===== config.mk =====
export PLATFORM = ihp-sg13g2
export DESIGN_NAME = dff_pipe
export DESIGN_NICKNAME = d
export VERILOG_FILES = /design/src/rtl/dff_pipe.sv
export SDC_FILE = /design/constraint.sdc
export NUM_CORES = 1
export LEC_CHECK = 0
export ABC_AREA = 1
export BUFFER_PORTS_ARGS = -buffer_cell sg13g2_buf_1
export CAP_MARGIN = 20
export CORE_UTILIZATION = 56
export CTS_CLUSTER_DIAMETER = 50
export DETAILED_ROUTE_END_ITERATION = 6
export PLACE_DENSITY = 0.93
export SYNTH_ARGS = -nofsm -noshare
export SYNTH_HDL_FRONTEND = slang
export SYNTH_SLANG_ARGS = --single-unit

===== constraint.sdc =====
create_clock -name clk -period 1.05 [get_ports clk]
set_input_delay 0.21 -clock clk [delete_from_list [all_inputs] [get_ports clk]]
set_output_delay 0.21 -clock clk [all_outputs]
set_load 0.1 [all_outputs]

===== src/rtl/dff_pipe.sv =====
// dff_pipe: WIDTH-bit, DEPTH-stage D-register delay line.
// Each stage carries a data word and a valid bit. The pipe supports stall,
// flush, a runtime-selectable tap and a registered occupancy count.
//
// Ports:
//   clk        rising-edge clock
//   rst        synchronous active-high reset (highest priority)
//   en         advance enable; 0 holds every stage
//   flush      clears all valid bits; data registers keep their values
//   d, d_vld   input word and its valid bit, captured into stage 0
//   tap_sel    stage index for the tap output (>= DEPTH selects last stage)
//   q, q_vld   last stage, straight from its registers
//   q_tap      data of stage[tap_sel]; combinational from stage registers only
//   q_tap_vld  valid of stage[tap_sel]
//   occ        registered count of valid stages, 0..DEPTH
module dff_pipe #(
    parameter int unsigned       WIDTH   = 8,
    parameter int unsigned       DEPTH   = 4,
    parameter logic [WIDTH-1:0]  RST_VAL = '0,
    localparam int unsigned      TW      = (DEPTH > 1) ? $clog2(DEPTH) : 1,
    localparam int unsigned      CW      = $clog2(DEPTH + 1)
) (
    input  logic             clk,
    input  logic             rst,
    input  logic             en,
    input  logic             flush,
    input  logic [WIDTH-1:0] d,
    input  logic             d_vld,
    input  logic [TW-1:0]    tap_sel,
    output logic [WIDTH-1:0] q,
    output logic             q_vld,
    output logic [WIDTH-1:0] q_tap,
    output logic             q_tap_vld,
    output logic [CW-1:0]    occ
);

    logic [WIDTH-1:0] data_a [DEPTH];
    logic [DEPTH-1:0] vld_a;
    logic [CW-1:0]    occ_r;
    logic             tap_in_range;

    // One register pair per stage; stage 0 is fed from the input port.
    for (genvar g = 0; g < DEPTH; g++) begin : g_stage
        logic [WIDTH-1:0] d_in;
        logic             v_in;
        logic [WIDTH-1:0] data_q;
        logic             vld_q;

        if (g == 0) begin : g_head
            assign d_in = d;
            assign v_in = d_vld;
        end else begin : g_tail
            assign d_in = data_a[g-1];
            assign v_in = vld_a[g-1];
        end

        always_ff @(posedge clk) begin
            if (rst) begin
                data_q <= RST_VAL;
                vld_q  <= 1'b0;
            end else if (flush) begin
                vld_q  <= 1'b0;
            end else if (en) begin
                data_q <= d_in;
                vld_q  <= v_in;
            end
        end

        assign data_a[g] = data_q;
        assign vld_a[g]  = vld_q;
    end

    // Occupancy: one in at stage 0, one out from the last stage. The modulo
    // arithmetic of the intermediate sum is harmless because the true result
    // always lies in 0..DEPTH.
    always_ff @(posedge clk) begin
        if (rst || flush) begin
            occ_r <= '0;
        end else if (en) begin
            occ_r <= occ_r + CW'(d_vld) - CW'(vld_a[DEPTH-1]);
        end
    end

    assign q     = data_a[DEPTH-1];
    assign q_vld = vld_a[DEPTH-1];
    assign occ   = occ_r;

    // Tap mux: selects above the last stage fold onto the last stage.
    assign tap_in_range = ({1'b0, tap_sel} < (TW + 1)'(DEPTH));

    always_comb begin
        q_tap     = data_a[DEPTH-1];
        q_tap_vld = vld_a[DEPTH-1];
        if (tap_in_range) begin
            q_tap     = data_a[tap_sel];
            q_tap_vld = vld_a[tap_sel];
        end
    end

endmodule


===== ihp-sg13g2_excerpts/config.mk =====
# From ihp-sg13g2/config.mk (excerpt)
# The design's config.mk overrides what is set with ?=.
export DONT_USE_CELLS += \
sg13g2_lgcp_1 \
sg13g2_sighold \
sg13g2_slgcp_1 \
sg13g2_dfrbp_2
export IO_PLACER_V ?= Metal2
export IO_PLACER_H ?= Metal3
export MIN_ROUTING_LAYER    ?= Metal2
export MAX_ROUTING_LAYER    ?= Metal5

===== ihp-sg13g2_excerpts/tech.lef =====
# From ihp-sg13g2/lef/sg13g2_tech.lef (excerpt)
LAYER Metal1
  TYPE ROUTING ;
  DIRECTION HORIZONTAL ;
  PITCH 0.42 ;
  WIDTH 0.16 ;
END Metal1
LAYER Metal2
  TYPE ROUTING ;
  DIRECTION VERTICAL ;
  PITCH 0.48 ;
  WIDTH 0.20 ;
END Metal2
LAYER Metal3
  TYPE ROUTING ;
  DIRECTION HORIZONTAL ;
  PITCH 0.42 ;
  WIDTH 0.20 ;
END Metal3
LAYER Metal4
  TYPE ROUTING ;
  DIRECTION VERTICAL ;
  PITCH 0.48 ;
  WIDTH 0.20 ;
END Metal4
LAYER Metal5
  TYPE ROUTING ;
  DIRECTION HORIZONTAL ;
  PITCH 0.42 ;
  WIDTH 0.20 ;
END Metal5
# From ihp-sg13g2/lef/sg13g2_stdcell.lef (excerpt)
SITE CoreSite
  CLASS CORE ;
  SIZE 0.48 BY 3.78 ;
END CoreSite

===== ihp-sg13g2_excerpts/setRC.tcl =====
# From ihp-sg13g2/setRC.tcl (excerpt)
# Resistance in kohm and capacitance in pF, per um of wire. Final timing uses extracted values instead.
set_layer_rc -layer Metal2 -resistance 2.53519E-03 -capacitance 1.69121E-04
set_layer_rc -layer Metal3 -resistance 1.54329E-03 -capacitance 1.82832E-04
set_layer_rc -layer Metal4 -resistance 6.31424E-04 -capacitance 1.66454E-04
set_layer_rc -layer Metal5 -resistance 6.84051E-04 -capacitance 8.57431E-05
set_wire_rc -signal -resistance 2.07259E-03 -capacitance 1.73072E-04
set_wire_rc -clock -resistance 2.48603E-03 -capacitance 1.44812E-04

===== ihp-sg13g2_excerpts/cells.lib =====
/* An excerpt, not the whole library; the values are those that the flow read. Cells: for some kinds
   of gate, the type with the most total area after synthesis (run 1). It also covers part of the
   worst setup path after synthesis (run 1). Delay tables are given for some arcs of that path, cut
   to the rows and columns near its slews and loads. Where several tables fit an arc's edges, the
   slowest sets its delay; tables that set no delay on this path are left out. Further tables are
   examples, with their first few index points only. Everything else is left out. */
/* ihp-sg13g2/lib/sg13g2_stdcell_typ_1p20V_25C.lib */
library (sg13g2_stdcell_typ_1p20V_25C) {
  delay_model : table_lookup;
  capacitive_load_unit (1,pf);
  leakage_power_unit : "1pW";
  time_unit : "1ns";
  voltage_unit : "1V";
  nom_temperature : 25;
  nom_voltage : 1.2;
  operating_conditions (sg13g2_stdcell_typ_1p20V_25C) {
    process : 1;
    temperature : 25;
    voltage : 1.2;
  }
  power_lut_template (POWER_7x7ds1) {
    variable_1 : input_transition_time;
    variable_2 : total_output_net_capacitance;
  }
  lu_table_template (TIMING_DELAY_7x7ds1) {
    variable_1 : input_net_transition;
    variable_2 : total_output_net_capacitance;
  }
  power_lut_template (passive_POWER_7x1ds1) {
    variable_1 : input_transition_time;
  }
  cell (sg13g2_a21oi_1) {
    area : 9.072;
    cell_leakage_power : 114.477;
    pin (Y) {
      direction : "output";
      function : "!((A1*A2)+B1)";
      timing () {
        related_pin : "A1";
        timing_sense : negative_unate;
        timing_type : combinational;
        cell_fall (TIMING_DELAY_7x7ds1) {
          index_1 ("0.174, 0.3294, 0.6408");
          index_2 ("0.001, 0.0234");
          values ( \
            "0.0868663, 0.213236", \
            "0.112125, 0.271752", \
            "0.147382, 0.359059" \
          );
        }
      }
      internal_power () {
        related_pin : "B1";
        rise_power (POWER_7x7ds1) {
          index_1 ("0.0186, 0.0966, 0.174");
          index_2 ("0.001, 0.0234");
          values ( \
            "0.00220478, 0.00264468", \
            "0.00214634, 0.00240001", \
            "0.00229774, 0.00232475" \
          );
        }
      }
    }
    pin (A1) {
      direction : "input";
      capacitance : 0.00301392;
    }
    pin (A2) {
      direction : "input";
      capacitance : 0.00304949;
    }
    pin (B1) {
      direction : "input";
      capacitance : 0.00287829;
    }
  }
  cell (sg13g2_a22oi_1) {
    area : 10.8486;
    pin (Y) {
      direction : "output";
      function : "!((A1*A2)+(B1*B2))";
      timing () {
        related_pin : "A1";
        timing_sense : negative_unate;
        timing_type : combinational;
        when : "(A2 * B1)";
        cell_rise (TIMING_DELAY_7x7ds1) {
          index_1 ("0.0966, 0.174");
          index_2 ("0.0648, 0.108");
          values ( \
            "0.458536, 0.708053", \
            "0.48735, 0.737021" \
          );
        }
      }
    }
    pin (A1) {
      direction : "input";
      capacitance : 0.00310361;
    }
    pin (A2) {
      direction : "input";
      capacitance : 0.00309569;
    }
    pin (B1) {
      direction : "input";
      capacitance : 0.00303787;
    }
    pin (B2) {
      direction : "input";
      capacitance : 0.00301539;
    }
  }
  cell (sg13g2_dfrbpq_1) {
    area : 48.9888;
    cell_leakage_power : 510.516;
    pin (Q) {
      direction : "output";
      function : "IQ";
      timing () {
        related_pin : "CLK";
        timing_sense : non_unate;
        timing_type : rising_edge;
        cell_rise (TIMING_DELAY_7x7ds1) {
          index_1 ("0.0186, 0.0966");
          index_2 ("0.0648, 0.108, 0.18");
          values ( \
            "0.336742, 0.456284, 0.655461", \
            "0.374646, 0.494267, 0.693571" \
          );
        }
      }
    }
    pin (CLK) {
      direction : "input";
      capacitance : 0.00276968;
      internal_power () {
        rise_power (passive_POWER_7x1ds1) {
          index_1 ("0.0186, 0.0966");
          values ( \
            "0.0110468, 0.0106605" \
          );
        }
      }
    }
    pin (D) {
      direction : "input";
      capacitance : 0.00141962;
    }
    pin (RESET_B) {
      direction : "input";
      capacitance : 0.00508666;
    }
    ff (IQ,IQN) {
      clear : "RESET_B'";
      clocked_on : "CLK";
      next_state : "D";
    }
  }
  cell (sg13g2_inv_1) {
    area : 5.4432;
    cell_leakage_power : 63.0032;
    pin (Y) {
      direction : "output";
      function : "!(A)";
    }
    pin (A) {
      direction : "input";
      capacitance : 0.00286745;
    }
  }
  cell (sg13g2_nand2_1) {
    area : 7.2576;
    cell_leakage_power : 81.2456;
    pin (Y) {
      direction : "output";
      function : "!(A*B)";
    }
    pin (A) {
      direction : "input";
      capacitance : 0.00288593;
    }
    pin (B) {
      direction : "input";
      capacitance : 0.00297812;
    }
  }
  cell (sg13g2_o21ai_1) {
    area : 9.072;
    cell_leakage_power : 126.64;
    pin (Y) {
      direction : "output";
      function : "!((A1+A2)*B1)";
    }
    pin (A1) {
      direction : "input";
      capacitance : 0.00337155;
    }
    pin (A2) {
      direction : "input";
      capacitance : 0.0033406;
    }
    pin (B1) {
      direction : "input";
      capacitance : 0.00320963;
    }
  }
}

; Cells and area after synthesis (run 1), for the excerpt's cell types
[synth_cells_by_type]
columns = cell, count, area_um2
row1 = dfrbpq_1, 39, 1910.6
row2 = a21oi_1, 56, 508.0
row3 = o21ai_1, 38, 344.7
row4 = inv_1, 39, 212.3
row5 = nand2_1, 21, 152.4
row6 = a22oi_1, 9, 97.6
row7 = types not in the excerpt (15), 34, 381.0
row8 = total, 236, 3606.7

; Worst setup path after synthesis (run 1), arc by arc
; Ideal clock, no wire load.
[synth_path_start]
path_kind = register -> output
launch_clk_at_ns = 0.0000
[synth_path_arcs]
columns = cell, arc, edges, input_slew_ns, fanout, output_load_pF, cell_delay_ns
row1 = dfrbpq_1, CLK -> Q, rise -> rise, 0.0000, 5, 0.1175, 0.4735
row2 = a21oi_1, A1 -> Y, rise -> fall, 0.4805, 1, 0.0031, 0.1468
row3 = a22oi_1, A1 -> Y, fall -> rise, 0.1079, 1, 0.1000, 0.6661
[synth_path_end]
arrival_ns = 1.2864
required_ns = 0.8400
setup_slack_ns = -0.4464

==> results of run 1 <==
[logic make-up after synthesis]
| logic type | count (synthesis) | share of synthesized area, % |
|---|---|---|
| AOI/OAI and AO/OA | 103 | 26.4 |
| DFF | 39 | 53.0 |
| buffers and inverters | 56 | 11.4 |
| xor gates and xnor gates | 5 | 2.01 |
| other | 1 | 0.201 |
| and+or+nand+nor | 32 | 7.09 |
[worst max-delay path: cells and delay by family (launching register included)]
| family | cells | cell delay, ps |
|---|---|---|
| buffers and inverters | 1 | 160 |
| AO/OA/AOI/OAI | 1 | 160 |
| AND/OR/NAND/NOR | 1 | 70 |
| flip-flops | 1 | 210 |
[where the power goes]
part | internal, mW | switching, mW
clock network | 0.381 | 0.358
logic | 0.184 | 0.371
registers | 2.13 | 0.0520
[sequential cells by signal, indices dropped and copies added, names as in the netlist]
register,cells
g_stage.data_q,24
g_stage.vld_q,3
q,8
occ,3
q_vld,1
[worst max-delay path by stage]
stage / from / to / slack (ps)
2_1_floorplan: q_vld$_SDFFE_PP0P_ / q_tap_vld / -250
3_3_place_gp: en / g_stage[1].data_q[0]$_SDFFE_PP0P_ / 8
3_5_place_dp: tap_sel[0] / q_tap[5] / -6
4_1_cts: g_stage[0].data_q[5]$_SDFFE_PP0P_ / q_tap[5] / 2
5_1_grt: g_stage[2].data_q[5]$_SDFFE_PP0P_ / q_tap[5] / -50
6_report: g_stage[2].data_q[5]$_SDFFE_PP0P_ / q_tap[5] / 10
[timing repair]
item,CTS,global route
gates resized for setup,3,27
hold buffers,0,0
pin swaps,2,10
endpoints found under the hold margin,0,0
endpoints found under the setup margin,2,9
setup buffers,0,9
[metal layers]
layer   global-route usage (%)  part of all wire (%)  up-vias
Metal5                       0                     0        -
Metal4                  0.0704                   5.5        0
Metal3                    10.4                    38       73
Metal2                    19.7                    56      869
Metal1                       -                     -      989
[cell usage in the layout, fill, tap and decap left out]
cell type / n
dfrbpq_2: 33
nand2_1: 18
tiehi: 39
nor2_2: 1
xnor2_1: 4
o21ai_1: 38
nand3_1: 1
xor2_1: 1
a22oi_1: 9
buf_16: 1
buf_1: 43
dfrbpq_1: 6
nor2b_2: 1
a21oi_1: 46
nor2_1: 3
buf_4: 10
a21oi_2: 10
inv_2: 1
inv_1: 39
inv_8: 1
nand2b_1: 1
inv_4: 1
buf_8: 15
nand2_2: 5
buf_2: 18
nor2b_1: 2
[synthesized netlist by cell type (3+ instances only)]
cell      instances  area [µm²]
a21oi_1          56         508
a22oi_1           9        97.6
buf_1             4        29.0
buf_2             6        54.4
buf_8             3        70.8
dfrbpq_1         39        1910
inv_1            39         212
nand2_1          21         152
nor2_1            3        21.8
o21ai_1          38         345
xnor2_1           4        58.1
[metrics by stage]
stage / hold slack, ps / total power, mW / cells
finish: 134 / 3.48 / 347
CTS: 133 / 3.43 / 338
floorplan: 277 / 2.55 / 274
global placement: 287 / 2.69 / 322
global route: 126 / 3.58 / 347
detailed placement: 295 / 2.71 / 322
[final cells by class]
cell class              count  area, µm²  share of cell area [%]
tie cells                  39        283                    5.82
inverters                  41        243                    5.00
repair buffers             72        846                    17.4
clock buffers              15        174                    3.58
flip-flops and latches     39       1970                    40.5
multi-input cells         140       1340                    27.6
clock inverters             1       5.44                   0.112
==> results.tsv, run 1 <==
stage	metric	value	unit
placement	place_area	0.00454	mm²
global_routing	grt_use_total	7.23	%
setup_path	cp.required	840	ps
setup_path	setup.worst_path.class	reg -> out	
logic_synthesis	synth.avg_cell_area	15.3	µm²
logic_synthesis	synthCells	236	
routing	routed_wl	7740	µm
routing	dr_total_vias	1931	
pwr	ir_worst_vdd	0.00620	V
clock_tree	cts_tree	done	
die	start_util	59.9	%
logic_synthesis	ys_seq_area_share	53.0	%
die	coreArea	0.00602	mm²
global_routing	grt_max_degree	9	
logic_synthesis	yosys.cell_types.count	21	
routing	wl_per_cell	22.3	µm
timing	skew	10.4	ps
setup_path	slowest_stage	dfrbpq_2	
clock_tree	insertion_delay	230	ps
die	die_y	115	µm
die	die_x	115	µm
clock_tree	cts_root_buffer	buf_4	
setup_path	crit_fanout	3	
min_path	whs_endpoint	g_stage[0].data_q[3]$_SDFFE_PP0P_	
die	io_pins	36	
timing	setup_slack	10.9	ps
global_routing	grt_pass1_wl	10800	µm
routing	dr_wl_metal4	428	µm
timing	fmax	0.962	GHz
min_path	worst_hold_path_type	in -> reg	
final_layout	area_delta_synth_final	34.9	%
timing	drv_fanout	0	
placement	io_buffers	35	
global_routing	grt_pass1_vias	1721	
global_routing	grt-ovfl-total	0	
setup_path	r2r-start	q_vld$_SDFFE_PP0P_	
logic_synthesis	netlist_area	0.00361	mm²
timing	slew_headroom	87.0	%
setup_path	crit_chain	nand2_1 -> a22oi_1 -> buf_8	
min_path	min_from	d[3]	
final_layout	design_area	0.00487	mm²
setup_path	crit_path_max_incr_delay	210	ps
final_layout	fill_cells	231	
outcome	status	completed	
routing	drtPass1Iterations	4	
timing	fin_crit	1040	ps
final_layout	diodes	0	
routing	drc	0	
routing	route.metal3.wl	2970	µm
timing	finalCritPeriodShare	99.0	%
die	tap_cells	0	
timing	setup_violations	0	
timing	drv_slew	0	
min_path	hold_depth	3	
die	die_area	0.0133	mm²
clock_tree	clk_path_buf_depth	2	
clock_tree	cts_made_buffers	9	
pwr	powerDensity	714	mW/mm²
setup_path	arrival	830	ps
clock_tree	path_clk_slew	50	ps
setup_path	endpoint_kind	output pin	
routing	wl_metal2	4350	µm
setup_path	regToRegEndpoint	occ[2]$_SDFFE_PP0P_	
logic_synthesis	yosysWarnings	1	
timing	rsz0062_at_grt	yes	
setup_path	start_kind	flop	
final_layout	utilization	80.8	%
routing	drt_iter0_markers	127	
clock_tree	cts_sinks	39	
pwr	p_leak	113	nW
final_layout	drive_gt1_share	28.0	%
final_layout	nets	357	
job	drv_cap	0	
setup_path	r2r_slack	200	ps
timing	worst_slew_pin_slew	325	ps
routing	via_per_inst	5.56	
placement	gp_congestion	0.479	
placement	dpl.hpwl	5120	µm
placement	dp_slack	-6.28	ps
timing	finalSetupTns	0	ps
timing	hold_viol	0	
global_routing	antenna_found_initial	0	
routing	detail-route-antenna-nets	0	
die	rows	20	
setup_path	reg2reg_depth	7	
logic_synthesis	synth_ff_type	dfrbpq_1	
logic_synthesis	ys_seq_elements	39	
clock_tree	htreeDepth	3	
Power figures use the tool's default switching activity.
==> inputs of run 2 (changes only) <==
--- a/config.mk
+++ b/config.mk
@@ -8,7 +8,10 @@
 export ABC_AREA = 1
 export BUFFER_PORTS_ARGS = -buffer_cell sg13g2_buf_1
 export CAP_MARGIN = 20
-export CORE_UTILIZATION = 56
+export CELL_PAD_IN_SITES_DETAIL_PLACEMENT = 1
+export CELL_PAD_IN_SITES_GLOBAL_PLACEMENT = 1
+export CORE_ASPECT_RATIO = 2
+export CORE_UTILIZATION = 44
 export CTS_CLUSTER_DIAMETER = 50
 export DETAILED_ROUTE_END_ITERATION = 6
 export PLACE_DENSITY = 0.93
==> results.tsv, run 2 (synthesized netlist as in run 1, its figures left out) <==
stage	metric	value	unit	change
final_layout	layout_common_cells	a21oi_1 (46), buf_1 (40), inv_1 (39), tiehi (39), o21ai_1 (38)		was a21oi_1 (46), buf_1 (43), inv_1 (39), tiehi (39), o21ai_1 (38)
timing	fmax	0.966	GHz	was 0.962 GHz
job	drv_cap	0		unchanged
clock_tree	cts_sinks	39		unchanged
routing	wl_per_cell	22.6	µm	was 22.3 µm
setup_path	cp.required	840	ps	about the same
clock_tree	cts_tree	done		unchanged
timing	fin_crit	1040	ps	about the same
final_layout	largest_reg_flops	24		unchanged
routing	drt_iter0_markers	67		was 127
die	rows	33		was 20
clock_tree	path_clk_slew	40	ps	was 50 ps
setup_path	crit_path_max_incr_delay	140	ps	was 210 ps
die	die_y	163	µm	was 115 µm
timing	drv_fanout	0		unchanged
placement	io_buffers	35		unchanged
final_layout	nets	361		was 357
timing	drv_slew	0		unchanged
final_layout	regMostFlops	g_stage.data_q		unchanged
clock_tree	clk_path_buf_depth	2		unchanged
timing	setup_slack	14.5	ps	was 10.9 ps
setup_path	start_kind	input pin		was flop
setup_path	cp_common_cell	buf_8		
clock_tree	cts_root_buffer	buf_4		unchanged
pwr	fin_total_pwr	3.44	mW	was 3.48 mW
routing	drtPass1Iterations	4		unchanged
setup_path	crit_family	buffers and inverters		was flip-flops
die	die_x	99.0	µm	was 115 µm
placement	gp_congestion	0.460		was 0.479
timing	setup_violations	0		unchanged
timing	finalCritPeriodShare	98.6	%	was 99.0%
pwr	p_leak	176	nW	was 113 nW
setup_path	crit_fanout	8		was 3
final_layout	area_delta_synth_final	35.0	%	was 34.9%
setup_path	setup.worst_path.class	in -> out		was reg -> out
global_routing	grt_pass1_wl	12100	µm	was 10800 µm
final_layout	diodes	0		unchanged
outcome	status	completed		unchanged
placement	dpl.hpwl	6000	µm	was 5120 µm
timing	skew	5.18	ps	was 10.4 ps
setup_path	arrival	830	ps	about the same
final_layout	drive_gt1_share	27.2	%	was 28.0%
timing	finalSetupTns	0	ps	unchanged
clock_tree	cts_made_buffers	9		unchanged
setup_path	slowest_stage	buf_8		was dfrbpq_2
pwr	powerDensity	706	mW/mm²	was 714 mW/mm²
setup_path	cp_num_buf_inv	5		was 1
routing	drc	0		unchanged
setup_path	crit_chain	buf_2 -> buf_8 -> inv_8 -> buf_16 -> nand2_1 -> a22oi_1 -> buf_8		was nand2_1 -> a22oi_1 -> buf_8
global_routing	grt_max_degree	9		unchanged
die	start_util	45.6	%	was 59.9%
clock_tree	insertion_delay	230	ps	about the same
clock_tree	htreeDepth	3		unchanged
die	tap_cells	0		unchanged
die	die_area	0.0161	mm²	was 0.0133 mm²
die	coreArea	0.00790	mm²	was 0.00602 mm²
pwr	ir_worst_vdd	0.00325	V	was 0.00620 V
global_routing	grt_pass1_vias	1880		was 1721
global_routing	antenna_found_initial	0		unchanged
timing	slew_headroom	90.0	%	was 87.0%
die	io_pins	36		unchanged
routing	routed_wl	7880	µm	was 7740 µm
placement	dp_slack	-165	ps	was -6.28 ps
final_layout	final_cells	349		was 347
timing	worst_slew_pin_slew	250	ps	was 325 ps
timing	hold_viol	0		unchanged
min_path	worst_hold_path_type	in -> reg		unchanged
routing	via_per_inst	5.33		was 5.56
routing	detail-route-antenna-nets	0		unchanged
global_routing	grt_use_total	7.12	%	was 7.23%
final_layout	layout_commonest_cell	a21oi_1		unchanged
timing	rsz0062_at_grt	yes		unchanged
setup_path	endpoint_kind	output pin		unchanged
placement	dp.cells	332		was 322
global_routing	grt-ovfl-total	0		unchanged
routing	dr_total_vias	1860		was 1931
-- run 2: cell count changes in the layout (fill, tap and decap cells not counted), sizes merged --
cell,change
buf,+2
-- run 2: final timing paths --
kind / start / endpoint / slack (ps) / cells past startpoint
min: d[7] / g_stage[0].data_q[7]$_SDFFE_PP0P_ / 130 / 3
max: tap_sel[0] / q_tap[7] / 10 / 7
max reg2reg: q_vld$_SDFFE_PP0P_ / occ[2]$_SDFFE_PP0P_ / 90 / 8
min reg2reg: g_stage[1].data_q[4]$_SDFFE_PP0P_ / g_stage[2].data_q[4]$_SDFFE_PP0P_ / 300 / 2
-- run 2: where the power goes --
part,internal (mW),switching [mW]
sequential,2.12,0.0475
combinational,0.185,0.372
clock,0.359,0.350
total,2.67,0.770
-- run 2: through the flow --
step	area [µm²]	utilization [%]	hold WS [ps]
2_1_floorplan	4060	-	277
3_3_place_gp	4610	58.4	290
3_5_place_dp	4620	58.4	301
4_1_cts	4790	60.6	128
5_1_grt	4870	61.6	116
6_report	4870	61.6	134
-- run 2: area by class of cell --
| cell class | instances | area, µm² |
|---|---|---|
| fillers | 563 | 3030 |
| flip-flops and latches | 39 | 1960 |
| multi-input cells | 140 | 1340 |
| repair buffers | 76 | 876 |
| tie cells | 39 | 283 |
| inverters | 41 | 243 |
| clock buffers | 13 | 160 |
| clock inverters | 1 | 5.44 |
-- run 2: metal layers --
layer   track usage (%)  vias up  wire [µm]
Metal2             20.9      833       4990
Metal1                -      999          -
Metal3             8.71       28       2730
Metal4            0.179        0        150
Metal5                0        -          0
-- run 2: what timing repair did --
action / 4_1_cts / 5_1_grt
endpoints found under the setup margin: 1 / 9
setup buffers: 0 / 3
hold buffers: 0 / 0
resized for setup: 1 / 23
pin swaps: 2 / 8
endpoints found under the hold margin: 0 / 0
-- run 2: tightest hold or removal path, stage by stage --
cell,delay (ps)
buf_1,50
inv_1,30
a21oi_1,40
==> inputs of run 3 (changes only) <==
--- a/config.mk
+++ b/config.mk
@@ -10,7 +10,6 @@
 export CAP_MARGIN = 20
 export CELL_PAD_IN_SITES_DETAIL_PLACEMENT = 1
 export CELL_PAD_IN_SITES_GLOBAL_PLACEMENT = 1
-export CORE_ASPECT_RATIO = 2
 export CORE_UTILIZATION = 44
 export CTS_CLUSTER_DIAMETER = 50
 export DETAILED_ROUTE_END_ITERATION = 6
==> results.tsv, run 3 (synthesized netlist as in run 1, its figures left out) <==
stage	metric	value	unit	change
global_routing	antenna_found_initial	0		unchanged
placement	dp_slack	-33.4	ps	was -165 ps
job	drv_cap	0		unchanged
pwr	p_leak	169	nW	was 176 nW
routing	wl_per_cell	25.5	µm	was 22.6 µm
setup_path	arrival	830	ps	about the same
die	start_util	46.0	%	was 45.6%
timing	setup_slack	11.7	ps	was 14.5 ps
placement	io_buffers	35		unchanged
setup_path	crit_path_max_incr_delay	140	ps	about the same
clock_tree	cts_tree	done		unchanged
setup_path	cp.required	840	ps	about the same
die	rows	23		was 33
setup_path	r2r_slack	90	ps	about the same
final_layout	diodes	0		unchanged
timing	slew_headroom	91.2	%	was 90.0%
setup_path	cp_num_buf_inv	5		unchanged
routing	drc	0		unchanged
timing	fin_crit	1040	ps	about the same
placement	dpl.hpwl	5880	µm	was 6000 µm
clock_tree	cts_made_buffers	9		unchanged
timing	worst_slew_pin_slew	222	ps	was 250 ps
final_layout	layout_common_cells	a21oi_1 (47), buf_1 (46), inv_1 (39), tiehi (39), o21ai_1 (38)		was a21oi_1 (46), buf_1 (40), inv_1 (39), tiehi (39), o21ai_1 (38)
setup_path	endpoint_kind	output pin		unchanged
timing	finalCritPeriodShare	98.9	%	was 98.6%
setup_path	regToRegEndpoint	occ[2]$_SDFFE_PP0P_		unchanged
min_path	min_from	d[5]		was d[7]
setup_path	cp_common_cell	buf_8		unchanged
final_layout	layout_commonest_cell	a21oi_1		unchanged
outcome	status	completed		unchanged
clock_tree	clk_path_buf_depth	2		unchanged
min_path	hold_depth	3		unchanged
pwr	ir_worst_vdd	0.0104	V	was 0.00325 V
setup_path	reg2reg_depth	8		unchanged
timing	hold_viol	0		unchanged
timing	drv_fanout	0		unchanged
timing	skew	5.21	ps	was 5.18 ps
setup_path	start_kind	input pin		unchanged
routing	dr_total_vias	1950		was 1860
placement	gp_congestion	0.486		was 0.460
global_routing	grt_use_total	7.13	%	was 7.12%
min_path	whs_endpoint	g_stage[0].data_q[5]$_SDFFE_PP0P_		was g_stage[0].data_q[7]$_SDFFE_PP0P_
setup_path	r2r-start	q_vld$_SDFFE_PP0P_		unchanged
die	die_x	126	µm	was 99.0 µm
timing	drv_slew	0		unchanged
clock_tree	htreeDepth	3		unchanged
final_layout	fill_cells	552		was 563
die	die_area	0.0158	mm²	was 0.0161 mm²
clock_tree	insertion_delay	230	ps	about the same
die	tap_cells	0		unchanged
routing	drtPass1Iterations	4		unchanged
die	io_pins	36		unchanged
clock_tree	cts_sinks	39		unchanged
setup_path	slowest_stage	a22oi_1		was buf_8
final_layout	regMostFlops	g_stage.data_q		unchanged
global_routing	grt_pass1_wl	12300	µm	was 12100 µm
die	die_y	126	µm	was 163 µm
routing	drt_iter0_markers	100		was 67
setup_path	startpoint	tap_sel[0]		unchanged
global_routing	grt-ovfl-total	0		unchanged
timing	fmax	0.963	GHz	was 0.966 GHz
setup_path	setup.worst_path.class	in -> out		unchanged
routing	routed_wl	8940	µm	was 7880 µm
placement	dp.cells	324		was 332
timing	rsz0062_at_grt	yes		unchanged
pwr	powerDensity	707	mW/mm²	was 706 mW/mm²
global_routing	grt_max_degree	9		unchanged
final_layout	drive_gt1_share	28.8	%	was 27.2%
final_layout	area_delta_synth_final	36.6	%	was 35.0%
setup_path	crit_chain	buf_8 -> buf_8 -> inv_8 -> buf_16 -> nand2_1 -> a22oi_1 -> buf_8		was buf_2 -> buf_8 -> inv_8 -> buf_16 -> nand2_1 -> a22oi_1 -> buf_8
final_layout	final_cells	351		was 349
timing	setup_violations	0		unchanged
routing	via_per_inst	5.56		was 5.33
final_layout	largest_reg_flops	24		unchanged
global_routing	grt_pass1_vias	1927		was 1880
timing	finalSetupTns	0	ps	unchanged
clock_tree	path_clk_slew	50	ps	was 40 ps
final_layout	utilization	62.8	%	was 61.6%
timing	timing.hold.ws	133	ps	was 134 ps
final_layout	nets	363		was 361
die	coreArea	0.00785	mm²	was 0.00790 mm²
setup_path	crit_fanout	8		unchanged
clock_tree	cts_root_buffer	buf_4		unchanged
setup_path	crit_family	buffers and inverters		unchanged
min_path	worst_hold_path_type	in -> reg		unchanged
routing	detail-route-antenna-nets	0		unchanged
[run 3: cell types whose count changed in the layout (fill, tap and decap cells not counted), moves of 2 or more]
cell	before	now
buf_1	40	46
buf_4	14	10
nand2_2	5	8
dfrbpq_2	26	34
nand2_1	18	15
buf_2	21	19
dfrbpq_1	13	5
[run 3: where the power goes]
| group | total, mW | internal (mW) | switching (mW) |
|---|---|---|---|
| Sequential | 2.18 | 2.13 | 0.0525 |
| Combinational | 0.576 | 0.191 | 0.385 |
| Clock | 0.723 | 0.360 | 0.363 |
| Total | 3.48 | 2.68 | 0.801 |
[run 3: worst max path at each step]
stage	end	slack [ps]	depth (start not counted)
floorplan	q_tap_vld	-250	2
global placement	q_tap[7]	9	5
detailed placement	q_tap[1]	-30	7
CTS	q_tap[5]	4	3
global route	q_tap[3]	-50	7
finish	q_tap[3]	10	7
[run 3: metal layers]
layer	wire (µm)	track usage (%)
Metal2	5230	19.9
Metal3	3520	9.91
Metal4	188	0
Metal5	0	0
[run 3: worst register-to-register path, stage by stage (launching register included)]
cell      delay [ps]
dfrbpq_2         210
buf_1             80
xnor2_1          130
nor2_2           100
nand2_2           80
nand2_1           60
nand2_1           60
nor2b_1           80
nor2b_2           40
[run 3: through the flow]
stage / power [mW] / area, µm²
finish: 3.48 / 4930
global route: 3.60 / 4930
CTS: 3.43 / 4740
detailed placement: 2.72 / 4550
global placement: 2.70 / 4550
floorplan: 2.55 / 4060
[run 3: what timing repair did]
action                     CTS  global route
resized for setup            6            30
hold endpoints to repair     0             0
hold buffers                 0             0
setup endpoints to repair    6             9
setup buffers                1            12
pin swaps                    3             9
[run 3: layout make-up]
class | instances | area [µm²] | share of cell area (%)
flip-flops and latches | 39 | 1970 | 40.0
inverters | 41 | 243 | 4.94
tie cells | 39 | 283 | 5.75
clock inverters | 1 | 5.44 | 0.110
repair buffers | 78 | 913 | 18.5
clock buffers | 13 | 160 | 3.24
multi-input cells | 140 | 1350 | 27.4
